File: config.mk
export PLATFORM = ihp-sg13g2
export DESIGN_NAME = atm_keypad_frontend
export DESIGN_NICKNAME = d
export VERILOG_FILES = /design/src/rtl/atm_keypad_frontend.sv
export SDC_FILE = /design/constraint.sdc
export NUM_CORES = 1
export LEC_CHECK = 0
export BUFFER_PORTS_ARGS = -buffer_cell sg13g2_buf_2
export CAP_MARGIN = 25
export CORE_ASPECT_RATIO = 2
export CORE_MARGIN = 20
export CORE_UTILIZATION = 25
export CTS_CLUSTER_SIZE = 4
export DETAILED_ROUTE_END_ITERATION = 7
export PLACE_DENSITY = 0.38
export REMOVE_ABC_BUFFERS = 1
export SLEW_MARGIN = 10
export SYNTH_ARGS = -nofsm -noshare
export SYNTH_HDL_FRONTEND = slang
export SYNTH_SLANG_ARGS = --single-unit
File: constraint.sdc
create_clock -name clk -period 8 [get_ports clk]
set_clock_uncertainty 0.05 [all_clocks]
set_input_delay 1.6 -clock clk [delete_from_list [all_inputs] [get_ports clk]]
set_output_delay 1.6 -clock clk [all_outputs]
set_load 0.02 [all_outputs]
File: src/rtl/atm_keypad_frontend.sv
// ATM keypad front end: assembles account, PIN, operation, amount and new PIN
// from a key strobe stream and hands one complete transaction downstream.
//
//   state   | meaning
//   IDLE  0 | no session; first digit opens ACC (unless locked)
//   ACC   1 | entering account number (1..10, up to 2 digits)
//   PIN   2 | entering 4-digit PIN
//   OPSEL 3 | single digit picks the operation
//   AMT   4 | entering amount (up to 5 digits, nonzero)
//   NPIN  5 | entering 4-digit new PIN (must differ from PIN)
//   ISSUE 6 | txn_valid pulse, fields frozen
//   WAIT  7 | waiting for atm_done, fields frozen
module atm_keypad_frontend #(
  parameter int MAX_FAILS = 3,
  parameter int TIMEOUT   = 1000
) (
  input  logic        clk,
  input  logic        rst,
  input  logic        key_valid,
  input  logic [3:0]  key_code,
  input  logic        atm_done,
  input  logic        atm_auth_fail,
  output logic [3:0]  acc_num,
  output logic [15:0] pin,
  output logic [15:0] new_pin,
  output logic [31:0] amount,
  output logic [2:0]  operation,
  output logic        txn_valid,
  output logic [2:0]  phase,
  output logic        entry_err,
  output logic        locked
);

  localparam logic [2:0] S_IDLE  = 3'd0;
  localparam logic [2:0] S_ACC   = 3'd1;
  localparam logic [2:0] S_PIN   = 3'd2;
  localparam logic [2:0] S_OPSEL = 3'd3;
  localparam logic [2:0] S_AMT   = 3'd4;
  localparam logic [2:0] S_NPIN  = 3'd5;
  localparam logic [2:0] S_ISSUE = 3'd6;
  localparam logic [2:0] S_WAIT  = 3'd7;

  localparam logic [3:0] K_BACK   = 4'd10;
  localparam logic [3:0] K_ENTER  = 4'd11;
  localparam logic [3:0] K_CANCEL = 4'd12;

  localparam int TW = $clog2(TIMEOUT + 1);
  localparam int FW = $clog2(MAX_FAILS + 1);
  localparam logic [TW-1:0] TMR_LOAD = TW'(TIMEOUT - 1);
  localparam logic [FW-1:0] FAIL_MAX = FW'(MAX_FAILS);

  logic [2:0]    state, state_n;
  // account held 7 bits wide so a two-digit entry like 11 is seen and rejected
  logic [6:0]    acc_q, acc_n;
  logic [1:0]    acc_cnt, acc_cnt_n;
  logic [15:0]   pin_q, pin_n, npin_q, npin_n;
  logic [2:0]    pin_cnt, pin_cnt_n, npin_cnt, npin_cnt_n;
  logic [31:0]   amt_q, amt_n;
  logic [2:0]    amt_cnt, amt_cnt_n;
  logic [2:0]    op_q, op_n;
  logic [FW-1:0] fail_cnt, fail_n;
  logic          lock_q, lock_n;
  logic          err_q, err_n;
  logic [TW-1:0] tmr;
  logic          clr, is_digit, tmr_active, timeout;

  assign is_digit   = (key_code <= 4'd9);
  assign tmr_active = (state >= S_ACC) && (state <= S_NPIN);
  // a key in the expiry cycle wins over the timeout
  assign timeout    = tmr_active && !key_valid && (tmr == '0);

  always_comb begin
    state_n    = state;
    acc_n      = acc_q;
    acc_cnt_n  = acc_cnt;
    pin_n      = pin_q;
    pin_cnt_n  = pin_cnt;
    amt_n      = amt_q;
    amt_cnt_n  = amt_cnt;
    npin_n     = npin_q;
    npin_cnt_n = npin_cnt;
    op_n       = op_q;
    fail_n     = fail_cnt;
    lock_n     = lock_q;
    err_n      = 1'b0;
    clr        = 1'b0;
    case (state)
      S_IDLE: if (key_valid && is_digit) begin
        if (lock_q) err_n = 1'b1;
        else begin
          state_n   = S_ACC;
          acc_n     = {3'b000, key_code};
          acc_cnt_n = 2'd1;
        end
      end
      S_ACC: if (key_valid) begin
        if (is_digit) begin
          if (acc_cnt == 2'd2) err_n = 1'b1;
          else begin
            acc_n     = acc_q * 7'd10 + {3'b000, key_code};
            acc_cnt_n = acc_cnt + 2'd1;
          end
        end else if (key_code == K_BACK) begin
          if (acc_cnt != 2'd0) begin
            acc_n     = acc_q / 7'd10;
            acc_cnt_n = acc_cnt - 2'd1;
          end
        end else if (key_code == K_ENTER) begin
          if (acc_q >= 7'd1 && acc_q <= 7'd10) state_n = S_PIN;
          else begin
            err_n     = 1'b1;
            acc_n     = '0;
            acc_cnt_n = '0;
          end
        end else if (key_code == K_CANCEL) clr = 1'b1;
      end
      S_PIN: if (key_valid) begin
        if (is_digit) begin
          if (pin_cnt == 3'd4) err_n = 1'b1;
          else begin
            pin_n     = pin_q * 16'd10 + {12'd0, key_code};
            pin_cnt_n = pin_cnt + 3'd1;
          end
        end else if (key_code == K_BACK) begin
          if (pin_cnt != 3'd0) begin
            pin_n     = pin_q / 16'd10;
            pin_cnt_n = pin_cnt - 3'd1;
          end
        end else if (key_code == K_ENTER) begin
          if (pin_cnt == 3'd4) state_n = S_OPSEL;
          else err_n = 1'b1;
        end else if (key_code == K_CANCEL) clr = 1'b1;
      end
      S_OPSEL: if (key_valid) begin
        if (is_digit) begin
          case (key_code)
            4'd3:       begin op_n = key_code[2:0]; state_n = S_ISSUE; end
            4'd4, 4'd5: begin op_n = key_code[2:0]; state_n = S_AMT;   end
            4'd6:       begin op_n = key_code[2:0]; state_n = S_NPIN;  end
            default:    err_n = 1'b1;
          endcase
        end else if (key_code == K_BACK) state_n = S_PIN;
        else if (key_code == K_CANCEL) clr = 1'b1;
      end
      S_AMT: if (key_valid) begin
        if (is_digit) begin
          if (amt_cnt == 3'd5) err_n = 1'b1;
          else begin
            amt_n     = amt_q * 32'd10 + {28'd0, key_code};
            amt_cnt_n = amt_cnt + 3'd1;
          end
        end else if (key_code == K_BACK) begin
          if (amt_cnt != 3'd0) begin
            amt_n     = amt_q / 32'd10;
            amt_cnt_n = amt_cnt - 3'd1;
          end
        end else if (key_code == K_ENTER) begin
          if (amt_cnt != 3'd0 && amt_q != 32'd0) state_n = S_ISSUE;
          else err_n = 1'b1;
        end else if (key_code == K_CANCEL) clr = 1'b1;
      end
      S_NPIN: if (key_valid) begin
        if (is_digit) begin
          if (npin_cnt == 3'd4) err_n = 1'b1;
          else begin
            npin_n     = npin_q * 16'd10 + {12'd0, key_code};
            npin_cnt_n = npin_cnt + 3'd1;
          end
        end else if (key_code == K_BACK) begin
          if (npin_cnt != 3'd0) begin
            npin_n     = npin_q / 16'd10;
            npin_cnt_n = npin_cnt - 3'd1;
          end
        end else if (key_code == K_ENTER) begin
          if (npin_cnt == 3'd4 && npin_q != pin_q) state_n = S_ISSUE;
          else begin
            err_n      = 1'b1;
            npin_n     = '0;
            npin_cnt_n = '0;
          end
        end else if (key_code == K_CANCEL) clr = 1'b1;
      end
      S_ISSUE: state_n = S_WAIT;
      S_WAIT: if (atm_done) begin
        clr = 1'b1;
        if (atm_auth_fail) begin
          fail_n = (fail_cnt == FAIL_MAX) ? fail_cnt : fail_cnt + 1'b1;
          if (fail_n == FAIL_MAX) lock_n = 1'b1;
        end else begin
          fail_n = '0;
        end
      end
    endcase
    if (timeout) begin
      clr   = 1'b1;
      err_n = 1'b1;
    end
    if (clr) begin
      state_n    = S_IDLE;
      acc_n      = '0;
      acc_cnt_n  = '0;
      pin_n      = '0;
      pin_cnt_n  = '0;
      amt_n      = '0;
      amt_cnt_n  = '0;
      npin_n     = '0;
      npin_cnt_n = '0;
      op_n       = '0;
    end
  end

  always_ff @(posedge clk) begin
    if (rst) begin
      state    <= S_IDLE;
      acc_q    <= '0;
      acc_cnt  <= '0;
      pin_q    <= '0;
      pin_cnt  <= '0;
      amt_q    <= '0;
      amt_cnt  <= '0;
      npin_q   <= '0;
      npin_cnt <= '0;
      op_q     <= '0;
      fail_cnt <= '0;
      lock_q   <= 1'b0;
      err_q    <= 1'b0;
      tmr      <= '0;
    end else begin
      state    <= state_n;
      acc_q    <= acc_n;
      acc_cnt  <= acc_cnt_n;
      pin_q    <= pin_n;
      pin_cnt  <= pin_cnt_n;
      amt_q    <= amt_n;
      amt_cnt  <= amt_cnt_n;
      npin_q   <= npin_n;
      npin_cnt <= npin_cnt_n;
      op_q     <= op_n;
      fail_cnt <= fail_n;
      lock_q   <= lock_n;
      err_q    <= err_n;
      if (key_valid || state_n != state) tmr <= TMR_LOAD;
      else if (tmr_active && tmr != '0) tmr <= tmr - 1'b1;
    end
  end

  assign acc_num   = acc_q[3:0];
  assign pin       = pin_q;
  assign new_pin   = npin_q;
  assign amount    = amt_q;
  assign operation = op_q;
  assign txn_valid = (state == S_ISSUE);
  assign phase     = state;
  assign entry_err = err_q;
  assign locked    = lock_q;

endmodule

==> results of run 1 <==
==> state kept, by name, summed over array words and instances (netlist names) <==
signal	count
new_pin	16
phase	3
pin_cnt	3
acc_q	7
acc_cnt	2
amount	32
entry_err	1
amt_cnt	3
fail_cnt	2
npin_cnt	3
operation	3
pin	16
locked	1
tmr	10
==> power groups by stage <==
stage                     sequential (W)  combinational [W]  clock (W)
after floorplan                 0.000712          0.0000534          0
after global placement          0.000710          0.0000957          0
after detailed placement        0.000710          0.0000960          0
after CTS                       0.000703          0.0000964   0.000522
after global routing            0.000703           0.000108   0.000541
final                           0.000704          0.0000957   0.000507
==> worst reg2reg max path, delay by kind of cell (launching register included) <==
kind            cells  stage delay, ns
flops               1            0.22
compound gates     11            1.63
mux                 5            0.82
simple gates       14            2.40
buf+inv            13            2.20
==> stage by stage <==
step / hold WS (ns) / area [um^2] / power, W / setup TNS (ns) / setup slack, ns
floorplan: 0.222 / 31100 / 0.000766 / -2.14 / -0.501
global placement: 0.233 / 34500 / 0.000805 / 0 / 0.432
detailed placement: 0.246 / 34500 / 0.000806 / 0 / 0.254
CTS: 0.255 / 35300 / 0.00132 / 0 / 0.254
global route: 0.270 / 35500 / 0.00135 / 0 / 0.0180
finish: 0.255 / 35500 / 0.00131 / 0 / 0.551
==> how the worst max path moves through the flow <==
stage	from	end	slack (ns)	cells past startpoint
floorplan	amount[28]	amount[0]	-0.50	30
finish	amount[27]	amount[0]	0.55	43
detailed placement	amount[30]	amount[0]	0.25	38
global placement	amount[30]	amount[0]	0.43	36
CTS	amount[30]	amount[0]	0.25	40
global route	amount[30]	amount[0]	0.02	42
==> routing by layer <==
metal | up-vias | track usage, % | share of wire (%)
Metal1 | 11000 | - | -
Metal3 | 1023 | 9.25 | 33
Metal5 | - | 0 | 0.010
Metal2 | 10900 | 23.6 | 59
Metal4 | 3 | 0.956 | 7.8
==> layout make-up <==
class / instances / area [um^2]
clock inverters: 10 / 54.4
clock buffers: 17 / 771
repair buffers: 453 / 3510
fillers: 9895 / 100000
multi-input cells: 2490 / 24900
tie cells: 102 / 740
flip-flops and latches: 102 / 5000
inverters: 101 / 553
==> cells by family after synthesis <==
group / after synthesis
buf+inv: 524
xor+xnor: 232
flops: 102
mux: 39
compound gates: 879
simple gates: 1340
other cells: 1
==> what timing repair did <==
item,CTS,global route
setup endpoints to repair,0,5
resized for setup,0,2
setup buffers,0,18
==> layout by cell type, fill, tap and decap left out, drive strengths merged, types with 20 or more instances in the layout <==
master,synthesis,routed
buf,423,470
nor2,368,368
o21ai,321,321
nand2,300,300
a21oi,262,262
xnor2,161,161
nor3,119,119
a221oi,114,114
a22oi,112,112
inv,101,111
dfrbpq,102,102
tiehi,1,102
nand3,101,101
and2,82,82
nand2b,77,77
xor2,71,71
a21o,70,70
nor2b,68,68
nor4,52,52
nand4,47,47
or2,38,38
mux2,36,36
and3,29,29
nand3b,20,20
==> impl_metrics.yaml, run 1 <==
status:
  violations: "fanout limit"
  outcome: "complete, but fails checks"
clock_tree:
  cts_tree: "done"
  h-tree-depth: 4
  cts_root_buffer: "buf_16"
  clk_pin_slew_ns: 0.03
  numClockSinks: 102
  postCtsHoldBufs: 0
  clk_path_buf_depth: 2
  insertion_delay_ns: 0.24
  cts_buffers: 17
power:
  pwr-share-comb_pct: 7.3
  p_sw_w: 0.000261
  swShare_pct: 20.0
  power.density_nw_per_um2: 36.8
  p_leak_nw: 6280
  irDropWorstVdd_mv: 0.885
  seqPwrFrac_pct: 53.8
  clkPwrFrac_pct: 38.8
  p_int_w: 0.00104
layout:
  n_antenna_cell: 0
  fin_util_pct: 26.2
  drive_gt1_share_pct: 4.58
  fin_nets: 3276
  syn2layout_area_growth_pct: 3.37
  fin_cells: 3275
synthesis:
  post-synth-top-count-cell: "nor2_1"
  synth-compound-area-share_pct: 26.4
  synthSimpleGateAreaFrac_pct: 33.9
  synth_top_cell_by_area: "dfrbpq_1"
  synth-xor-area-share_pct: 9.81
  synth_mux_area_share_pct: 2.25
  synth_area_leaders: "dfrbpq_1 (15%), o21ai_1 (8.5%), nor2_1 (7.7%)"
  synth.avg_cell_area_um2: 11.0
  syn_inst: 3117
  netlist_area_um2: 34300
  synth_comb_area_leader: "simple AND/OR/NAND/NOR gates"
  ys_types: 44
  seq_area_frac_synth_pct: 14.6
  netlist_top_cells_count: "nor2_1 (364), o21ai_1 (321), buf_1 (306)"
  ys.flop_type: "dfrbpq_1"
  yosysTopAreaCellShare_pct: 14.6
  yosys_warnings: 1
  ys_ff_latch: 102
drt:
  wl_per_cell_um: 33.1
  drt-total-wl_mm: 109
  drc: 0
  via_per_inst: 7.01
  routed-wl-metal3_mm: 35.8
  dr_wl_metal4_mm: 8.46
  vias: 22900
  metal2_length_mm: 64.3
  first_pass_iters: 5
  ant_nets: 0
  initialDrtViolationCount: 1848
flow_run:
  max-cap-violations: 0
timing:
  setup_viol: 0
  finalCritPeriodShare_pct: 93.1
  slew_headroom_pct: 73.2
  drv_fanout: 1
  fmaxAchievable_ghz: 0.134
  worstMarginPinSlew_ns: 0.672
  min_period_ns: 7.45
  final-hold-violation-count: 0
  grt_setup_unrepaired: "false"
  final_max_slew_viol_count: 0
floorplanning:
  ios: 86
  tap_cells: 0
  coreArea_um2: 135000
  die_y_um: 564
  dieArea_um2: 170000
  initial_core_util_pct: 25.3
  placementRows: 137
  die_w_um: 302
setup_path:
  worst_path_max_delay_cell: "nand3_1"
  worstPathArrival_ns: 7.49
  startpoint_type: "flop"
  cp_max_fo: 8
  ff2ff_setup_slack_ns: 0.55
  r2r_cells: 43
  critical_path.most_common_cell: "buf_1"
  cp.required_ns: 8.04
  path_buf_inv: 13
  critPathMaxStageDelay_ns: 0.32
  path_class: "flop to flop"
  cp-end-kind: "flop"
  r2r_end: "amount[0]"
  cp_top_family: "simple AND/OR/NAND/NOR gates"
  r2r-start: "amount[27]"
placed_design:
  dp.cells: 3230
  dpl.hpwl_mm: 91.0
  portBuffers: 85
  gp_congestion: 0.514
grt:
  grtUsageTotal_pct: 8.11
  grt_start_max_net_pins: 17
  antenna_found_initial: 1
  grt_pass1_vias: 21000
  grt-ovfl-total: 0
  grt_pass1_wl_mm: 159
hold_path:
  holdPathEnd: "fail_cnt[1]"
  min_path_cells: 2
  hp-start: "fail_cnt[1]"
  hold_class: "flop to flop"
Note: power is estimated with default switching activity, not from simulation.
==> run 2, diff against run 1 <==
CORE_UTILIZATION = 36   (was 25)
PLACE_DENSITY = 0.5   (was 0.38)
==> run 2 against run 1 <==
Effect of this change:
- the flow still finishes with violations (fanout limit)
- sequential power about the same
- register-to-register slack improved by 0.09 ns
- critical path depth decreased by 4
- global-route usage increased by 2.1 points
- first-iteration DRC count is 5.7% higher
- worst hold slack got worse by 0.0021 ns
- sequential share of layout area about the same
- clock power fell by 4.1%
- clock-buffer cell count unchanged
- critical endpoint unchanged
==> impl_metrics.yaml, run 2 (synthesized netlist as in run 1, its figures left out) <==
status:
  outcome: "complete, but fails checks"
  violations: "fanout limit"
clock_tree:
  post_cts_resize_count: 0
  cts_buffers: 17
  insertion_delay_ns: 0.23
  postCtsHoldBufs: 0
  clk_pin_slew_ns: 0.03
  post-cts-setup-buffer-count: 0
  cts_root_buffer: "buf_16"
  numClockSinks: 102
  h-tree-depth: 4
  cts_tree: "done"
  clk_path_buf_depth: 2
power:
  p_leak_nw: 3720
  power.density_nw_per_um2: 36.2
  irDropWorstVdd_mv: 4.09
timing:
  setup_viol: 0
  drv_fanout: 1
  fmaxAchievable_ghz: 0.136
  min_period_ns: 7.36
  worstMarginPinSlew_ns: 0.592
  final_max_slew_viol_count: 0
  final-hold-violation-count: 0
  finalCritPeriodShare_pct: 92.0
  grt_setup_unrepaired: "false"
  timing.final.ws_setup_ns: 0.644
  setup_tns_ns: 0
  slew_headroom_pct: 76.4
drt:
  metal2_length_mm: 54.3
  initialDrtViolationCount: 1953
  ant_nets: 0
  first_pass_iters: 5
  dr_wl_metal4_mm: 12.4
  highest_layer: "Metal5"
  drt-total-wl_mm: 97.9
  vias: 23200
  routed-wl-metal3_mm: 31.1
  drc: 0
  via_per_inst: 7.10
  wl_per_cell_um: 30.0
grt:
  grt-ovfl-total: 0
  grt_start_max_net_pins: 17
  grtUsageTotal_pct: 10.2
  grt_pass1_wl_mm: 148
  antenna_found_initial: 0
  grt_pass1_vias: 20700
layout:
  drive_gt1_share_pct: 4.47
  n_antenna_cell: 0
  register_area_um2: 5000
  final_cell_mix: "nor2_1 (364), buf_1 (348), o21ai_1 (321), nand2_1 (298), a21oi_1 (258)"
  final_common_cell: "nor2_1"
  syn2layout_area_growth_pct: 3.04
  fin_nets: 3267
  nFillCells: 6519
  largest_register_ffs: 32
  final_area_um2: 35400
  multi_input_area_um2: 24900
floorplanning:
  dieArea_um2: 123000
  die_w_um: 258
  placementRows: 114
  tap_cells: 0
  initial_core_util_pct: 36.6
  die_y_um: 477
  ios: 86
  coreArea_um2: 93900
setup_path:
  cp_max_fo: 8
  cp.required_ns: 8.04
  critPathMaxStageDelay_ns: 0.37
  cp-end-kind: "flop"
  startpoint_type: "flop"
  worst_path_max_delay_cell: "nand3_1"
  worstPathArrival_ns: 7.40
  path_class: "flop to flop"
hold_path:
  hold_class: "flop to flop"
placed_design:
  dp_worst_setup_slack_ns: 0.414
  gp_congestion: 0.534
  portBuffers: 85
  dpl-instance-area_um2: 34400
  dpl.hpwl_mm: 82.1
flow_run:
  max-cap-violations: 0
run 2: cell types whose count changed in the layout (fill, tap and decap cells not counted):
cell / delta
a21oi_1: +1
a21oi_2: -1
buf_1: -7
buf_2: +1
buf_4: -1
buf_8: -2
nand2_1: +1
nand2_2: -1
run 2: cell type report:
class / instances / share of cell area [%]
clock buffers: 17 / 2.18
clock inverters: 10 / 0.154
inverters: 101 / 1.56
multi-input cells: 2490 / 70.2
flip-flops and latches: 102 / 14.1
tie cells: 102 / 2.09
repair buffers: 444 / 9.64
run 2: path summary, 6_finish.rpt:
check / startpoint / to / slack (ns) / cells after the start
max: amount[29] / amount[0] / 0.64 / 39
min: fail_cnt[1] / fail_cnt[1] / 0.25 / 2
max reg2reg: amount[29] / amount[0] / 0.64 / 39
min reg2reg: fail_cnt[1] / fail_cnt[1] / 0.25 / 2
run 2: per-stage QoR:
stage               std cells  power, W  util [%]  hold slack, ns
finish                   3266   0.00128      37.7           0.253
global route             3266   0.00132      37.7           0.285
CTS                      3248   0.00129      37.5           0.252
detailed placement       3221  0.000802      36.6           0.245
global placement         3221  0.000801      36.6           0.239
floorplan                2795  0.000766         -           0.222
run 2: critical path, delay by kind of cell, from the launching register on:
family          cells  cell delay [ns]
xor+xnor            1             0.18
compound gates     13             2.44
flops               1             0.24
simple gates       17             2.80
buf+inv             8             1.49
run 2: where the power goes:
group	switching, W	internal (W)
clock	0.000172	0.000311
combinational	0.0000620	0.0000294
sequential	0.00000560	0.000699
total	0.000240	0.00104
run 2: metal layers:
layer | vias to the layer above | GRT usage [%]
Metal1 | 11000 | -
Metal2 | 10700 | 30.1
Metal3 | 1430 | 11.1
Metal4 | 24 | 1.73
Metal5 | - | 0
==> run 3, diff against run 2 <==
CORE_UTILIZATION = 60   (was 36)
PLACE_DENSITY = 0.77   (was 0.5)
SETUP_SLACK_MARGIN = 0.2   (was not set)
clock period = 9.35 ns   (was 8 ns; I/O delays follow)
==> run 3 against run 2 <==
Effect of this change:
- the run still ends with fanout limit unresolved
- design area down 0.54%
- highest routed layer unchanged
- routed wire length is 11% lower
- worst hold slack got worse by 0.0015 ns
- utilization increased by 25 points
- register-to-register slack improved by 0.18 ns
- power down 15%
- setup slack better by 0.18 ns
==> impl_metrics.yaml, run 3 (synthesized netlist as in run 1, its figures left out) <==
status:
  outcome: "complete, but fails checks"
  violations: "fanout limit"
setup_path:
  critPathMaxStageDelay_ns: 0.45
  path_class: "flop to flop"
  critical_path.most_common_cell: "buf_1"
  startpoint_type: "flop"
  r2r-start: "amount[30]"
  cp.required_ns: 9.38
  cp_max_fo: 8
  worstPathArrival_ns: 8.55
  cp_top_family: "compound AO/OA/AOI/OAI gates"
  r2r_cells: 41
  r2r_end: "amount[0]"
  path_buf_inv: 10
  worst_path_max_delay_cell: "a221oi_1"
  ff2ff_setup_slack_ns: 0.83
  cp-end-kind: "flop"
clock_tree:
  post_cts_resize_count: 0
  cts_buffers: 17
  cts_root_buffer: "buf_16"
  cts_tree: "done"
  h-tree-depth: 4
  numClockSinks: 102
  clk_path_buf_depth: 2
  insertion_delay_ns: 0.22
  clk_pin_slew_ns: 0.03
drt:
  ant_nets: 0
  vias: 23600
  via_per_inst: 7.29
  initialDrtViolationCount: 2320
  wl_per_cell_um: 27.0
  first_pass_iters: 5
  drt-total-wl_mm: 87.5
  drc: 0
grt:
  grt-ovfl-total: 0
  grtUsageTotal_pct: 14.3
  grt_start_max_net_pins: 17
  grt_pass1_wl_mm: 136
  grt_pass1_vias: 20500
  antenna_found_initial: 0
hold_path:
  hp-start: "fail_cnt[1]"
  holdPathEnd: "fail_cnt[1]"
  min_path_cells: 2
  hold_class: "flop to flop"
layout:
  final_common_cell: "nor2_1"
  fin_nets: 3245
  final_area_um2: 35200
  n_antenna_cell: 0
  largest_register_ffs: 32
  syn2layout_area_growth_pct: 2.48
  final_cell_mix: "nor2_1 (364), buf_1 (336), o21ai_1 (321), nand2_1 (298), a21oi_1 (258)"
  drive_gt1_share_pct: 4.19
timing:
  worstMarginPinSlew_ns: 0.544
  fmaxAchievable_ghz: 0.117
  drv_fanout: 1
  final_max_slew_viol_count: 0
  slew_headroom_pct: 78.3
  min_period_ns: 8.52
  final-hold-violation-count: 0
  grt_setup_unrepaired: "false"
  finalCritPeriodShare_pct: 91.1
  setup_tns_ns: 0
  setup_viol: 0
power:
  irDropWorstVdd_mv: 1.74
  total_power_w: 0.00109
  power.density_nw_per_um2: 31.0
  p_leak_nw: 1440
floorplanning:
  tap_cells: 0
  dieArea_um2: 79100
  initial_core_util_pct: 61.1
  placementRows: 88
  die_w_um: 209
  die_y_um: 378
  ios: 86
  coreArea_um2: 56200
placed_design:
  gp_congestion: 0.597
  dpl.hpwl_mm: 72.2
  dpl-instance-area_um2: 34300
  portBuffers: 85
flow_run:
  max-cap-violations: 0
==> run 3: cell types whose count changed in the layout (fill, tap and decap cells not counted) <==
cell / previous run / this run
buf_1: 348 / 336
buf_2: 95 / 86
buf_8: 1 / 0
==> run 3: final cells by class <==
cell class / instances / area, um^2
Clock buffer: 17 / 771
Timing Repair Buffer: 422 / 3220
Inverter: 101 / 553
Fill cell: 3252 / 21000
Multi-Input combinational cell: 2490 / 24900
Sequential cell: 102 / 5000
Tie cell: 102 / 740
Clock inverter: 10 / 54.4
==> run 3: what timing repair did <==
item                                    CTS  global route
setup buffers                             0             3
hold buffers                              0             0
endpoints found under the setup margin    0             1
hold endpoints to repair                  0             0
==> run 3: report_power, final <==
part	internal, W	switching, W
Combinational	0.0000254	0.0000528
Sequential	0.000598	0.00000421
Clock	0.000266	0.000143
==> run 3: how the worst max path moves through the flow <==
stage	cells after the start	end	slack [ns]	startpoint
3_5_place_dp	39	amount[0]	1.05	amount[30]
4_1_cts	39	amount[0]	1.04	amount[30]
3_3_place_gp	40	amount[0]	1.44	amount[30]
6_report	41	amount[0]	0.83	amount[30]
5_1_grt	41	amount[0]	0.23	amount[30]
2_1_floorplan	30	amount[0]	0.85	amount[28]
==> run 3: tightest hold or removal path, stage by stage (launching register included) <==
cell	delay (ns)
dfrbpq_1	0.18
a21oi_1	0.05
nor3_1	0.04
==> run 3: per-layer routing <==
metal,wire (um),up-vias,GRT usage [%]
Metal1,-,11000,-
Metal2,43800,10700,42.1
Metal3,27500,1981,14.7
Metal4,16200,20,4.27
Metal5,28,-,0
==> run 3: through the flow <==
step	hold slack [ns]	utilization (%)	instances	worst slack, ns
after detailed placement	0.250	61.1	3214	1.05
after global routing	0.283	62.6	3244	0.230
after global placement	0.235	61.1	3214	1.44
final	0.252	62.6	3244	0.828
after CTS	0.253	62.6	3241	1.04
after floorplan	0.222	-	2795	0.849
